File: src/rtl/btn_event_if.sv
`default_nettype none
// ============================================================================
// Module   : btn_event_if
// Purpose  : Button inputs, timebase tick and event outputs of btn_event_ctrl.
// Revision : 1.0  initial release
// ============================================================================
interface btn_event_if;
    logic tick_1ms;
    logic btn_inc;
    logic btn_set;
    logic btn_sw;
    logic inc_short;
    logic inc_long;
    logic set;
    logic sw;
    logic busy;

    modport master (
        output tick_1ms, btn_inc, btn_set, btn_sw,
        input  inc_short, inc_long, set, sw, busy
    );

    modport slave (
        input  tick_1ms, btn_inc, btn_set, btn_sw,
        output inc_short, inc_long, set, sw, busy
    );
endinterface
`default_nettype wire

File: src/rtl/btn_event_ctrl.sv
`default_nettype none
// ============================================================================
// Module   : btn_event_ctrl
// Purpose  : Debounces three buttons, classifies inc presses (short/long) and
//            emits one-clk event pulses through a fixed-priority arbiter.
//            Optional auto-repeat while inc is long-held: BTN_AUTOREPEAT_EN.
// Revision : 1.0  initial release
// ============================================================================
module btn_event_ctrl #(
    parameter int DEB_MS    = 20,
    parameter int LONG_MS   = 1000,
    parameter int REPEAT_MS = 200
) (
    input  logic         clk,
    input  logic         rst_n,
    btn_event_if.slave   bus
);

    localparam logic [7:0]  c_deb_last  = 8'(DEB_MS - 1);
    localparam logic [11:0] c_long_last = 12'(LONG_MS - 1);

    if (DEB_MS < 1 || DEB_MS > 255 || LONG_MS <= DEB_MS || LONG_MS > 4095 ||
        REPEAT_MS < 1 || REPEAT_MS > 4095) begin : g_bad_params
        $error("btn_event_ctrl: parameter out of range");
    end

    typedef enum logic [1:0] {
        S_IDLE      = 2'd0,
        S_PRESSED   = 2'd1,
        S_LONG_HELD = 2'd2
    } state_t;

    // button index: 0 = inc, 1 = set, 2 = sw
    logic [2:0]  w_btn_raw;
    logic [2:0]  r_sync1;
    logic [2:0]  r_sync2;
    logic [2:0]  r_stable;
    logic [7:0]  r_deb_cnt [3];
    logic [2:0]  w_toggle;
    logic [2:0]  w_rise;
    logic        w_inc_fall;

    state_t      r_state;
    state_t      w_state_nxt;
    logic [11:0] r_hold;
    logic        w_ev_short;
    logic        w_ev_long;

    // pending / output bit order doubles as priority: short, set, long, sw
    logic [3:0]  w_new;
    logic [3:0]  w_grant;
    logic [3:0]  r_pend;
    logic [3:0]  r_out;

    assign w_btn_raw = {bus.btn_sw, bus.btn_set, bus.btn_inc};

    always_ff @(posedge clk or negedge rst_n) begin
        if (!rst_n) begin
            r_sync1 <= '0;
            r_sync2 <= '0;
        end else begin
            r_sync1 <= w_btn_raw;
            r_sync2 <= r_sync1;
        end
    end

    always_comb begin
        w_toggle = '0;
        for (int i = 0; i < 3; i++) begin
            w_toggle[i] = (r_sync2[i] != r_stable[i]) && bus.tick_1ms &&
                          (r_deb_cnt[i] == c_deb_last);
        end
    end

    assign w_rise     = w_toggle & ~r_stable;
    assign w_inc_fall = w_toggle[0] & r_stable[0];

    always_ff @(posedge clk or negedge rst_n) begin
        if (!rst_n) begin
            r_stable <= '0;
            for (int i = 0; i < 3; i++) r_deb_cnt[i] <= '0;
        end else begin
            for (int i = 0; i < 3; i++) begin
                if (r_sync2[i] == r_stable[i]) begin
                    r_deb_cnt[i] <= '0;
                end else if (w_toggle[i]) begin
                    r_deb_cnt[i] <= '0;
                    r_stable[i]  <= ~r_stable[i];
                end else if (bus.tick_1ms) begin
                    r_deb_cnt[i] <= r_deb_cnt[i] + 8'd1;
                end
            end
        end
    end

`ifdef BTN_AUTOREPEAT_EN
    localparam logic [11:0] c_rep_last = 12'(REPEAT_MS - 1);
    logic [11:0] r_rep;

    always_ff @(posedge clk or negedge rst_n) begin
        if (!rst_n) begin
            r_rep <= '0;
        end else if (r_state != S_LONG_HELD) begin
            r_rep <= '0;
        end else if (bus.tick_1ms) begin
            r_rep <= (r_rep == c_rep_last) ? 12'd0 : r_rep + 12'd1;
        end
    end
`endif

    always_ff @(posedge clk or negedge rst_n) begin
        if (!rst_n) r_state <= S_IDLE;
        else        r_state <= w_state_nxt;
    end

    // a release on the very tick the hold would turn long still counts as short
    always_comb begin
        w_state_nxt = r_state;
        w_ev_short  = 1'b0;
        w_ev_long   = 1'b0;
        case (r_state)
            S_IDLE: begin
                if (w_rise[0]) w_state_nxt = S_PRESSED;
            end
            S_PRESSED: begin
                if (w_inc_fall) begin
                    w_ev_short  = 1'b1;
                    w_state_nxt = S_IDLE;
                end else if (bus.tick_1ms && r_hold == c_long_last) begin
                    w_ev_long   = 1'b1;
                    w_state_nxt = S_LONG_HELD;
                end
            end
            S_LONG_HELD: begin
                if (w_inc_fall) begin
                    w_state_nxt = S_IDLE;
                end
`ifdef BTN_AUTOREPEAT_EN
                else if (bus.tick_1ms && r_rep == c_rep_last) begin
                    w_ev_short = 1'b1;
                end
`endif
            end
            default: w_state_nxt = S_IDLE;
        endcase
    end

    always_ff @(posedge clk or negedge rst_n) begin
        if (!rst_n) begin
            r_hold <= '0;
        end else if (r_state == S_IDLE) begin
            r_hold <= '0;
        end else if (bus.tick_1ms && r_hold != 12'hFFF) begin
            r_hold <= r_hold + 12'd1;
        end
    end

    assign w_new   = {w_rise[2], w_ev_long, w_rise[1], w_ev_short};
    assign w_grant = r_pend & (~r_pend + 4'd1);

    always_ff @(posedge clk or negedge rst_n) begin
        if (!rst_n) begin
            r_pend <= '0;
            r_out  <= '0;
        end else begin
            r_pend <= (r_pend & ~w_grant) | w_new;
            r_out  <= w_grant;
        end
    end

    assign bus.inc_short = r_out[0];
    assign bus.set       = r_out[1];
    assign bus.inc_long  = r_out[2];
    assign bus.sw        = r_out[3];
    assign bus.busy      = |r_pend;

endmodule
`default_nettype wire

File: src/flat_wrapper.sv
// flat-port wrapper written by rule: the top's interface ports become plain ports
module btn_event_ctrl_flat 
#(
    parameter int DEB_MS    = 20,
    parameter int LONG_MS   = 1000,
    parameter int REPEAT_MS = 200
)
  (clk, rst_n, bus_tick_1ms, bus_btn_inc, bus_btn_set, bus_btn_sw, bus_inc_short, bus_inc_long, bus_set, bus_sw, bus_busy);
  btn_event_if bus_i ();
  input  logic clk;
  input  logic rst_n;
  input wire logic [$bits(bus_i.tick_1ms)-1:0] bus_tick_1ms;
  input wire logic [$bits(bus_i.btn_inc)-1:0] bus_btn_inc;
  input wire logic [$bits(bus_i.btn_set)-1:0] bus_btn_set;
  input wire logic [$bits(bus_i.btn_sw)-1:0] bus_btn_sw;
  output wire logic [$bits(bus_i.inc_short)-1:0] bus_inc_short;
  output wire logic [$bits(bus_i.inc_long)-1:0] bus_inc_long;
  output wire logic [$bits(bus_i.set)-1:0] bus_set;
  output wire logic [$bits(bus_i.sw)-1:0] bus_sw;
  output wire logic [$bits(bus_i.busy)-1:0] bus_busy;
  assign bus_i.tick_1ms = bus_tick_1ms;
  assign bus_i.btn_inc = bus_btn_inc;
  assign bus_i.btn_set = bus_btn_set;
  assign bus_i.btn_sw = bus_btn_sw;
  assign bus_inc_short = bus_i.inc_short;
  assign bus_inc_long = bus_i.inc_long;
  assign bus_set = bus_i.set;
  assign bus_sw = bus_i.sw;
  assign bus_busy = bus_i.busy;
  btn_event_ctrl #(.DEB_MS(DEB_MS), .LONG_MS(LONG_MS), .REPEAT_MS(REPEAT_MS)) u_core (.clk(clk), .rst_n(rst_n), .bus(bus_i));
endmodule
File: config.mk
export PLATFORM = asap7
export DESIGN_NAME = btn_event_ctrl_flat
export DESIGN_NICKNAME = d
export VERILOG_FILES = /design/src/rtl/btn_event_if.sv /design/src/rtl/btn_event_ctrl.sv /design/src/flat_wrapper.sv
export SDC_FILE = /design/constraint.sdc
export NUM_CORES = 1
export LEC_CHECK = 0
export ABC_AREA = 1
export ABC_CLOCK_PERIOD_IN_PS = 279
export BUFFER_PORTS_ARGS = -buffer_cell BUFx4_ASAP7_75t_R
export CORE_MARGIN = 1
export CORE_UTILIZATION = 55
export CORNER = BC
export CTS_CLUSTER_DIAMETER = 20
export DETAILED_ROUTE_END_ITERATION = 6
export PLACE_DENSITY_LB_ADDON = 0.08
export SYNTH_ARGS = -nofsm -noshare
export SYNTH_HDL_FRONTEND = slang
export SYNTH_SLANG_ARGS = --single-unit
export TNS_END_PERCENT = 10
File: constraint.sdc
# times in ps, capacitances in fF
create_clock -name clk -period 279 [get_ports clk]
set_clock_uncertainty 15 [all_clocks]
set_input_delay 13.95 -clock clk [delete_from_list [all_inputs] [get_ports clk]]
set_output_delay 13.95 -clock clk [all_outputs]
set_load 0.5 [all_outputs]
# Yosys cells after proc, flatten, opt, wreduce, memory -nomap -nowiden

Index checks and enable logic that the tools add are counted.

Logic and storage cells: 86
Memories kept: 0
Register bits: 55
Bits of input ports: 6
Latch bits: 0
RAM bits: 0
ROM bits: 0

Equality and inequality tests: 16
Magnitude comparators: 0
Div/mod/pow operators: 0
Reductions and logical operators: 18
Multiplexer cells: 21
Add/sub/neg operators: 5
Bitwise operators: 14
Shifts and indexed selects: 0
$mul: 0

Operators by type and width:

| cell                  | count |
|---|---|
| $mux 8                | 9 |
| $add 8x1->8 const B   | 3 |
| $eq 8x5->1 const B    | 3 |
| $mux 12               | 2 |
| $add 12x1->12 const B | 1 |
| $eq 12x10->1 const B  | 1 |
| $ne 12x12->1 const B  | 1 |
| $reduce_bool 3->1     | 3 |
| $and 4x4->4           | 2 |
| $logic_and 1x1->1     | 8 |
| $mux 2                | 4 |
| $not 4->4             | 2 |
| $not 1->1             | 6 |
| $pmux 2 s3            | 1 |
| $reduce_and 2->1      | 3 |
| $mux 1                | 5 |
| $add 4x1->4 const B   | 1 |
| $ne 2x1->1 const B    | 2 |
| $or 4x4->4            | 1 |
| $reduce_or 4->1       | 1 |
| $and 3x3->3           | 1 |
| $eq 1x1->1            | 3 |
| $ne 1x1->1            | 3 |
| $ne 3x1->1 const B    | 1 |
| 7 further kinds       | 7 |

# Longest topological paths before layout

Gate-level depths: netlist of the first run.

Depth in word-level cells: 7
Mapped depth: 8
Gate-level depth less buffers: 7

# Worst setup path after synthesis of the first run

Ideal clock, no wire load.

Path kind: register to register
From: reg u_core.r_hold[0]
To: reg u_core.r_hold[1]
Clock period less this slack: 201.8 ps
Data arrival time: 171.9 ps
Data required time: 249.1 ps
Buffers on the path: 1
Cell stages (with the launch flop): 9
Slack: 77.2 ps
Cell sequence: DFFASRHQNx1 -> NOR2x2 -> NAND2x2 -> NOR2x2 -> NAND3x1 -> OAI21x1 -> BUFx6f -> AND2x4 -> NOR2x2

Cells in the longest elaborated chain, start to end: 3

Ends and longest elaborated chain:

| item                                                 | line                                         | source |
|---|---|---|
| start: declaration                                   | btn_event_ctrl.sv:45                         | `logic [11:0] r_hold;` |
| start signal: assignment                             | btn_event_ctrl.sv:154                        | `r_hold <= r_hold + 12'd1;` |
| $add 12x1->12 / $ne 12x12->1 (equally long branches) | btn_event_ctrl.sv:154, btn_event_ctrl.sv:153 |  |
| $mux 12 / $logic_and 1x1->1 (equally long branches)  | btn_event_ctrl.sv:153                        | `end else if (bus.tick_1ms && r_hold != 12'hFFF) begin` |
| $mux 12 / $reduce_bool 2->1 (equally long branches)  | --                                           |  |

Parallel ways exist; a longest one is shown, timed or not. The select of a mux whose other input is x is not followed.
A chain may end at the register's enable or synchronous reset.

# Final worst setup path of the first run

From: reg u_core.r_hold[0]
To: reg u_core.r_hold[7]

The elaborated chain is that of the path after synthesis.

==> results of run 1 <==
## logic make-up after synthesis
logic type,count (synthesis)
AOI/OAI and AO/OA,60
xor gates and xnor gates,12
buffers and inverters,61
DFF,55
other,1
and+or+nand+nor,122
## cells in the mapped netlist (all sizes together), types with 4 or more instances
cell	number	area, µm²
XOR2	11	1.76
INV	55	2.42
BUF	6	0.612
OAI21	18	2.10
NAND3	12	2.06
DFFASRHQN	55	20.8
AOI21	20	2.33
NAND2	29	2.60
AO21	7	0.612
OAI22	4	0.583
AND2	17	1.55
NOR2	36	3.50
AND3	16	1.40
OA21	5	0.510
## worst min-delay path, stage by stage
cell	delay (ps)
BUFx2	10
BUFx4	25
AO21x1	17
AND3x1	10
## metal layers
layer  vias to the layer above  GRT usage  part of all wire
M2                        1526      0.159              0.39
M6                           0          0                 0
M4                          14     0.0158             0.054
M5                           0     0.0143             0.015
M7                           -          0                 0
M1                        1092          -                 -
M3                          99      0.155              0.54
## cells in the final DEF, fill, tap and decap left out, types with 2 or more instances in the layout
master / n
AND2x2: 16
AND3x1: 16
AND4x1: 3
AO21x1: 7
AOI211x1: 3
AOI21x1: 20
BUFx2: 21
BUFx4: 10
DFFASRHQNx1: 55
INVx1: 54
NAND2x1: 28
NAND3x1: 11
NOR2x1: 30
NOR2x2: 6
NOR3x1: 2
OA211x2: 2
OA21x2: 5
OAI21x1: 18
OAI22x1: 4
OR2x2: 2
OR4x1: 2
TIEHIx1: 55
XOR2x2: 11
## worst max path at each step
| stage | startpoint | to | slack, ps | cells past startpoint |
|---|---|---|---|---|
| after floorplan | u_core.r_hold[0] | u_core.r_hold[1] | 77 | 8 |
| after global placement | u_core.r_hold[0] | u_core.r_hold[7] | 54 | 7 |
| after detailed placement | u_core.r_hold[0] | u_core.r_hold[7] | 51 | 7 |
| after CTS | u_core.r_hold[0] | u_core.r_hold[7] | 47 | 7 |
| after global routing | u_core.r_hold[0] | u_core.r_hold[7] | 39 | 7 |
| final | u_core.r_hold[0] | u_core.r_hold[7] | 46 | 7 |
## power by group
group,switching [mW],internal (mW)
clock,0.0981,0.0466
combinational,0.0924,0.0691
sequential,0.0284,0.229
total,0.219,0.345
## cell type report
cell class,count,area [µm²],share of cell area
Sequential cell,55,20.8,0.400
Multi-Input combinational cell,194,21.5,0.413
Timing Repair Buffer,27,2.27,0.0436
Tap cell,66,1.92,0.0369
Clock buffer,6,0.539,0.0103
Inverter,55,2.42,0.0464
Tie cell,55,2.41,0.0461
Clock inverter,2,0.175,0.00336
## what timing repair did
item	in CTS	in global routing
hold endpoints to repair	66	0
gates resized for setup	0	0
hold buffers	16	0
setup buffers	0	0
## per-stage QoR
step	std cells	area (µm²)	utilization	hold WS (ps)	setup slack (ps)
2_1_floorplan	365	47.8	-	-18.0	77.2
3_3_place_gp	436	50.3	0.625	5.22	54.4
3_5_place_dp	436	50.3	0.625	5.24	50.6
4_1_cts	460	52.1	0.649	1.05	46.8
5_1_grt	460	52.1	0.649	0.288	39.3
6_report	460	52.1	0.649	0.654	46.5
## registers in the layout, summed over array words and instances (netlist names)
name	count
u_core.r_deb_cnt	24
u_core.r_hold	12
u_core.r_out	4
u_core.r_pend	4
u_core.r_stable	3
u_core.r_state	2
u_core.r_sync1	3
u_core.r_sync2	3
==> impl_results.md, run 1 <==
* Synth Flop Type: DFFASRHQNx1
* Leak Pwr at 24.6 nW
* Synth unique cells at 33
* Final setup fails at 0
* Vias post-DR at between 2000 and 3000
* Final WL at 648 µm
* Arrival @ worst endpoint at about 250 ps
* Critical Path End Type: flip-flop
* FFs w/ async S/R, synth at 1.00
* Clock root buffer: BUFx2
* Number of global-route vias before repair at 2670
* Worst hold endpoint: u_core.r_deb_cnt[11]
* Starting density of the core at 0.566
* Final worst-path cycle share at 0.833
* Yosys warnings at 1
* M4 routed WL at 35 µm
* Buffers and inverters on the worst path at 0
* Row count at 33
* Final #Nets at 399
* XOR/XNOR share of the synthesized area at 0.0423
* Slew @ Worst Pin at 185 ps
* Critical Path Source Type: flip-flop
* Final hold vios at 0
* Routed M2 length at 255 µm
* Reg2Reg Depth at 7
* Worst Path Max Fanout at 11
* Cell Area, Synth at 45.5 µm²
* Hold_sp: bus_tick_1ms
* Simple-gate share of the synthesized area at 0.277
* IR drop worst, VDD at 0.00298 V
* Power consumption at 0.564 mW
* Reg2reg setup slack at 46 ps
* RR Endpoint: u_core.r_hold[7]
* M3 Wirelength at 347 µm
* Routed Antenna Nets at 0
* Fmax at about 4.3 GHz
* # IOs at 11
* CTS Buf Count at 5
* Most used cell, CP: NOR2x2
* Full die area at 123 µm²
* Skew-Pair Late Insertion Delay at around 44 ps
* Largest family of logic cells by synthesized area: simple AND/OR/NAND/NOR gates
* R2r startpoint: u_core.r_hold[0]
* CP max stage cell: DFFASRHQNx1
* Global Route Usage Sum at 0.0710
* Ant diodes at 0
* Starting DRT DRC Count at 79
* Vias/cell at 5.94
* Post-Syn Area per Cell at 0.146 µm²
* Crit path time final at between 200 and 250 ps
* Hold path depth at 4
* WL/cell at 1.41 µm
* #FFs+latches synth at 55
* Htree depth at 2
* Worst-path clk slew at slightly below 40 ps
* # fillers at 462
* Fraction of the mapped netlist area in adder cells at 0
* Crit path required time at just under 300 ps
* Worst setup path class: flip-flop to flip-flop
* DIE WIDTH at around 11 µm
* Post-DP HPWL at around 470 µm
* Synth Instances at 311
* Core region area at 80.4 µm²
* First-pass detailed-route iteration total at 3
* Post-synthesis compound-gate area fraction at 0.155
* Max_slew headroom at 0.423
* Clock tree buffer depth at 2
* Remaining global-route overflow at 0
* Largest net degree at the start of global routing at 56
* Port bufs at 10
* RSZ-0062 raised after global routing: no
* Hold Path Class: input pin to flip-flop
* Area grow syn2layout at 14.7%
* CP Cell Sequence: NOR2x2 > NAND2x2 > NOR2x2 > NAND3x1 > OAI21x1 > AND2x2 > NOR2x1
* Max-cap violations at 0
* Status: finished clean
* Final Max Tran Viols at 0
* Fraction of layout cells with a size suffix above 1 at 0.211
* TritonCTS clock tree: built
* # DRC at 0
* CP delay by family, top: simple AND/OR/NAND/NOR gates
* First-pass GRT wire length at between 1000 and 1500 µm
* Clock sink total at 55
* Power per standard cell area at roughly 11000 mW/mm²
* Register area share after synthesis at 0.458
* TNS Setup at 0 ps
* GP Congestion at slightly above 0.5
* Die H at 11.1 µm
* Critical path's largest stage delay at 61 ps
Power figures use the tool's default switching activity.
==> run 2, diff against run 1 <==
ABC_AREA = 0   (was 1)
ABC_CLOCK_PERIOD_IN_PS = 215   (was 279)
clock period = 215 ps   (was 279 ps; I/O delays follow)
==> run 2 against run 1 <==
  * Global-route usage increased by 0.61 points
  * Worst setup slack got worse by 35 ps
  * Area after synthesis decreased by 7.1%
  * Clock power increased by 34%
  * Clock-buffer cell count increased by 1
  * First-iteration DRC count increased by 25%
  * Via count increased by 4.2%
  * Combinational power decreased by 52%
  * Worst hold slack improved by 0.53 ps
  * Routed wire length increased by 4.3%
  * Die area decreased by 5.8%
  * Flip-flop and latch count unchanged
  * Largest cell class is now flip-flops and latches
==> impl_results.md, run 2 <==
* FFs w/ async S/R, synth at 1.00 (unchanged)
* Switch Pwr at 0.171 mW (-22%)
* Final setup fails at 0 (unchanged)
* Max_slew headroom at 0.416 (-0.00666)
* Multi-input logic area at 18.4 µm² (-14%)
* Commonest non-fill, non-tap cells in the layout: 55 x DFFASRHQNx1, 55 x TIEHIx1, 36 x INVx1, 28 x BUFx3, 26 x AND3x1
* TNS Setup at 0 ps (unchanged)
* Full die area at 116 µm² (-5.8%)
* Arrival @ worst endpoint at 222 ps (-28 ps)
* Final worst-path cycle share at 0.948 (+0.115)
* CTS Buf Count at 5 (unchanged)
* M4 routed WL at 51 µm (+46%)
* Fmax at 4.90 GHz (+14%)
* Critical Path End Type: flip-flop
* Dpl ws at 8.90 ps (-41.7 ps)
* Register area at 20.8 µm² (unchanged)
* First-pass GRT wire length at 1160 µm (-0.60%)
* Synth Flop Type: DFFASRHQNx1
* Htree depth at 2 (unchanged)
* Cell Area, Synth at 42.3 µm² (-7.1%)
* Final hold vios at 0 (unchanged)
* Placed insts at 420 (-3.7%)
* # DRC at 0 (unchanged)
* Worst Path Max Fanout at 7 (-4)
* Die H at 10.8 µm (-3.0%)
* Routed Antenna Nets at 0 (unchanged)
* Post-DP HPWL at 476 µm (+0.95%)
* Remaining global-route overflow at 0 (unchanged)
* Clk pwr share at 0.378 (+0.121)
* Final WL at 676 µm (+4.3%)
* Critical Path Source Type: flip-flop
* GP Congestion at 0.544 (+5.3%)
* Most flops, register: u_core.r_deb_cnt
* Area grow syn2layout at 20.3%
* # IOs at 11 (unchanged)
* Synth unique cells at 37 (+12%)
* Power per standard cell area at 10100 mW/mm² (-6.7%)
* RSZ-0062 raised after global routing: no
* Clock root buffer: BUFx2
* IR drop worst, VDD at 0.00325 V (+9.1%)
* Internal at 0.342 mW (-1.0%)
* Core region area at 75.1 µm² (-6.5%)
* Vias post-DR at 2847 (+4.2%)
* Combinational share of power at 0.150 (-0.136)
* Synth Instances at 279 (-10%)
* Final worst slack at 11.1 ps (-35.4 ps)
* First-pass detailed-route iteration total at 4 (+1)
* Highest Signal Layer: M5
* #FFs+latches synth at 55 (unchanged)
* TritonCTS clock tree: built
* Number of global-route vias before repair at 2570 (-3.7%)
* Final Max Tran Viols at 0 (unchanged)
* Clock tree buffer depth at 2 (unchanged)
* Largest net degree at the start of global routing at 56 (unchanged)
* Crit path time final at 204 ps (-28.6 ps)
* M3 Wirelength at 343 µm (-1.2%)
* CP max stage cell: DFFASRHQNx1
* Skew-Pair Late Insertion Delay at 44 ps (about the same)
* Non-filler cells, final at 449 (-2.4%)
* Max reg flops at 24 (unchanged)
* Post-Syn Area per Cell at 0.151 µm² (+3.6%)
* Status: finished clean
* Critical path's largest stage delay at 52 ps (-9 ps)
* Ant diodes at 0 (unchanged)
* Yosys warnings at 1 (unchanged)
* WL/cell at 1.51 µm (+6.9%)
* Final #Nets at 390 (-2.3%)
* Worst-path clk slew at 36 ps (-4 ps)
* Commonest cells post-synth: 55 x DFFASRHQNx1, 36 x INVx1, 26 x AND3x1, 19 x NAND2x1, 15 x OR4x1
* Starting density of the core at 0.563 (-0.00346)
* Leak Pwr at 25.6 nW (+4.0%)
* Register area share after synthesis at 0.493 (+0.0350)
* Starting DRT DRC Count at 99 (+25%)
* Worst setup path class: flip-flop to flip-flop
* Hold Path Class: input pin to flip-flop
* Max-cap violations at 0 (unchanged)
* Top-area cell type share of the netlist area at 0.493 (+0.0350)
* # fillers at 401 (-13%)
* Slew @ Worst Pin at 187 ps (+2.13 ps)
* Port bufs at 10 (unchanged)
* Global Route Usage Sum at 0.0771 (+0.00612)
* Top flop regs: u_core.r_deb_cnt (24), u_core.r_hold (12)
* Largest cells by area after synthesis: DFFASRHQNx1 49%, AND3x1 5.4%, NAND2x1 3.9%
* Row count at 32 (-3.0%)
* Sequential power share at 0.473 (+0.016)
* Count leader, synth: DFFASRHQNx1
* Crit path required time at 233 ps (-63 ps)
* Fraction of layout cells with a size suffix above 1 at 0.299 (+0.0880)
* Synth area leader: DFFASRHQNx1
* Vias/cell at 6.34 (+6.8%)
* Routed M2 length at 272 µm (+6.7%)
* CP Cell Sequence: OR4x1 > OR4x2 > BUFx6f > NAND2x1 > AND3x1
* Clock sink total at 55 (unchanged)
* DIE WIDTH at 10.8 µm (-3.0%)
* Sw frac at 0.334 (-0.0544)
* Fin Hold WS at 1.19 ps (+0.533 ps)
==> run 2: final timing paths <==
path | from | endpoint | slack, ps | depth (start not counted)
min | bus_btn_set | u_core.r_sync1[1] | 1 | 5
max reg2reg | u_core.r_hold[7] | u_core.r_hold[1] | 11 | 5
max | u_core.r_hold[7] | u_core.r_hold[1] | 11 | 5
min reg2reg | u_core.r_sync1[0] | u_core.r_sync2[0] | 17 | 1
max in group asynchronous | rst_n | u_core.r_deb_cnt[20] | 136 | 3
min in group asynchronous | rst_n | u_core.r_sync2[1] | 3 | 3
==> run 2: final cells by class <==
| type | instances | share of cell area |
|---|---|---|
| Sequential cell | 55 | 0.410 |
| Multi-Input combinational cell | 174 | 0.363 |
| Timing Repair Buffer | 57 | 0.0970 |
| Tie cell | 55 | 0.0473 |
| Tap cell | 64 | 0.0367 |
| Inverter | 36 | 0.0310 |
| Clock buffer | 7 | 0.0132 |
| Clock inverter | 1 | 0.00172 |
==> run 2: logic make-up after synthesis <==
kind of cell,count (synthesis),share of synthesized area
flops,55,0.493
buf+inv,49,0.0690
simple gates,122,0.284
compound gates,40,0.107
xor+xnor,12,0.0455
other cells,1,0.00104
==> run 2: power by group through the flow <==
stage | sequential [mW] | combinational, mW | clock [mW]
2_1_floorplan | 0.250 | 0.0507 | 0
3_3_place_gp | 0.250 | 0.0687 | 0
3_5_place_dp | 0.250 | 0.0692 | 0
4_1_cts | 0.242 | 0.0761 | 0.197
5_1_grt | 0.243 | 0.0811 | 0.205
6_report | 0.242 | 0.0768 | 0.194
==> run 2: per-stage QoR <==
stage / instance area [µm²] / utilization / power (mW)
floorplan: 44.6 / - / 0.300
global placement: 48.5 / 0.646 / 0.318
detailed placement: 48.5 / 0.646 / 0.319
CTS: 50.5 / 0.672 / 0.516
global route: 50.8 / 0.677 / 0.529
finish: 50.8 / 0.677 / 0.513
==> run 2: worst max-delay path, delay by kind of cell, from the launching register on <==
family / cells / cell delay (ps)
AND/OR/NAND/NOR: 4 / 105
flip-flops: 1 / 52
buffers and inverters: 1 / 20
==> run 2: what timing repair did <==
action | 4_1_cts | 5_1_grt
resized for setup | 0 | 0
hold buffers | 17 | 1
endpoints found under the setup margin | 0 | 2
hold endpoints to repair | 65 | 1
setup buffers | 0 | 3
==> run 2: layer usage <==
layer / global-route usage / vias up
M5: 0.0168 / 0
M7: 0 / -
M4: 0.0187 / 12
M1: - / 1115
M2: 0.185 / 1611
M3: 0.157 / 109
M6: 0 / 0
==> run 3, diff against run 2 <==
REMOVE_ABC_BUFFERS = 1   (was unset)
==> run 3 against run 2 <==
  * Critical path depth unchanged
  * Via count increased by 1.5%
  * Maximum frequency decreased by 1.8%
  * Global-route usage increased by 0.072 points
  * Sequential power about the same
  * Sequential share of layout area increased by 0.24 points
  * Critical path type unchanged
  * Highest routed layer unchanged
==> impl_results.md, run 3 (synthesis gave the netlist of run 2 again) <==
* # fillers at 439 (+9.5%)
* R2r startpoint: u_core.r_hold[7]
* Arrival @ worst endpoint at 225 ps (+3 ps)
* Power per standard cell area at 10200 mW/mm² (+1.6%)
* Final Util at 0.673 (-0.00388)
* TritonCTS clock tree: built
* Routed Antenna Nets at 0 (unchanged)
* Worst Path Max Fanout at 7 (unchanged)
* Critical Path End Type: flip-flop
* Crit path required time at 233 ps (about the same)
* WL/cell at 1.51 µm (+0.15%)
* Non-filler cells, final at 445 (-0.89%)
* Clock root buffer: BUFx2
* Starting DRT DRC Count at 69 (-30%)
* Htree depth at 2 (unchanged)
* Vias post-DR at 2891 (+1.5%)
* Fin Hold WS at 2.14 ps (+0.953 ps)
* Starting density of the core at 0.563 (unchanged)
* # IOs at 11 (unchanged)
* Skew-Pair Late Insertion Delay at 44 ps (about the same)
* Final setup fails at 0 (unchanged)
* Ant diodes at 0 (unchanged)
* Port bufs at 10 (unchanged)
* CP Launch Point: u_core.r_hold[7]
* # DRC at 0 (unchanged)
* Register area at 20.8 µm² (unchanged)
* Fraction of layout cells with a size suffix above 1 at 0.291 (-0.00736)
* Vias/cell at 6.50 (+2.5%)
* GP Congestion at 0.530 (-2.6%)
* Dpl ws at 15.0 ps (+6.08 ps)
* Post-DP HPWL at 466 µm (-2.1%)
* Clock tree buffer depth at 2 (unchanged)
* Remaining global-route overflow at 0 (unchanged)
* Multi-input logic area at 18.4 µm² (unchanged)
* First-pass detailed-route iteration total at 3 (-1)
* Commonest non-fill, non-tap cells in the layout: 55 x DFFASRHQNx1, 55 x TIEHIx1, 36 x INVx1, 26 x AND3x1, 24 x BUFx2
* Slew @ Worst Pin at 179 ps (-8.16 ps)
* Final worst-path cycle share at 0.965 (+0.0170)
* Crit path time final at 208 ps (+3.66 ps)
* Final #Nets at 386 (-1.0%)
* Final hold vios at 0 (unchanged)
* IR drop worst, VDD at 0.00391 V (+20%)
* First-pass GRT wire length at 1160 µm (+0.61%)
* Max_slew headroom at 0.442 (+0.0255)
* Top flop regs: u_core.r_deb_cnt (24), u_core.r_hold (12)
* Final Max Tran Viols at 0 (unchanged)
* Worst setup path class: flip-flop to flip-flop
* Post-route cell area at 50.5 µm² (-0.57%)
* Final worst slack at 7.43 ps (-3.66 ps)
* Placed insts at 418 (-0.48%)
* Status: finished clean
* Hold Path Class: input pin to flip-flop
* Fmax at 4.82 GHz (-1.8%)
* RSZ-0062 raised after global routing: no
* Core region area at 75.1 µm² (unchanged)
* Area grow syn2layout at 19.6%
* Hold_sp: bus_tick_1ms
* Max-cap violations at 0 (unchanged)
* Leak Pwr at 25.0 nW (-2.3%)
* Largest net degree at the start of global routing at 56 (unchanged)
* Post-CTS sizing at 0 (unchanged)
* Number of global-route vias before repair at 2627 (+2.2%)
* Max reg flops at 24 (unchanged)
* Full die area at 116 µm² (unchanged)
* Global Route Usage Sum at 0.0778 (+0.000718)
* Dpl cell area at 48.4 µm² (-0.24%)
* Critical Path Source Type: flip-flop
* Die H at 10.8 µm (unchanged)
* TNS Setup at 0 ps (unchanged)
* CTS Buf Count at 5 (unchanged)
* Row count at 32 (unchanged)
* Most flops, register: u_core.r_deb_cnt
* DIE WIDTH at 10.8 µm (unchanged)
* Worst-path clk slew at 38 ps (+2 ps)
* Final WL at 671 µm (-0.74%)
* Clock sink total at 55 (unchanged)
* Power consumption at 0.518 mW (+1.0%)
[run 3: cell count changes in the layout (fill, tap and decap cells not counted)]
cell | before | now
BUFx3 | 28 | 22
BUFx6f | 1 | 2
INVx4 | 1 | 2
[run 3: worst paths after layout]
kind	cells past startpoint	end	slack, ps
worst max-delay path	5	u_core.r_hold[3]	7
worst min-delay path	4	u_core.r_deb_cnt[8]	2
worst max register to register	5	u_core.r_hold[3]	7
worst min register to register	1	u_core.r_sync2[1]	14
max in group asynchronous	3	u_core.r_hold[10]	137
min in group asynchronous	3	u_core.r_deb_cnt[8]	10
[run 3: worst max-delay path, stage by stage, from the launching register on]
cell	delay (ps)
DFFASRHQNx1	52
OR4x1	34
OR4x2	42
BUFx3	23
AO21x1	19
AOI21x1	9
[run 3: final cells by class]
class,instances,share of cell area
clock inverters,2,0.00346
tie cells,55,0.0476
repair buffers,53,0.0915
flip-flops and latches,55,0.413
clock buffers,6,0.0118
inverters,36,0.0312
multi-input cells,174,0.365
well taps,64,0.0369
[run 3: timing repair]
action,CTS,global route
hold buffers,19,0
endpoints found under the hold margin,67,0
setup buffers,0,0
[run 3: per-layer routing]
layer	up-vias	wire, µm	GRT usage
M2	1617	259	0.186
M6	0	0	0
M1	1107	-	-
M3	153	343	0.157
M5	0	12	0.0194
M7	-	0	0
M4	14	55	0.0187
[run 3: report_power, final]
group	internal (mW)	leakage, nW	switching [mW]
logic	0.0334	18.7	0.0453
registers	0.236	5.68	0.00532
clock network	0.0708	0.576	0.127
total	0.340	25.0	0.178
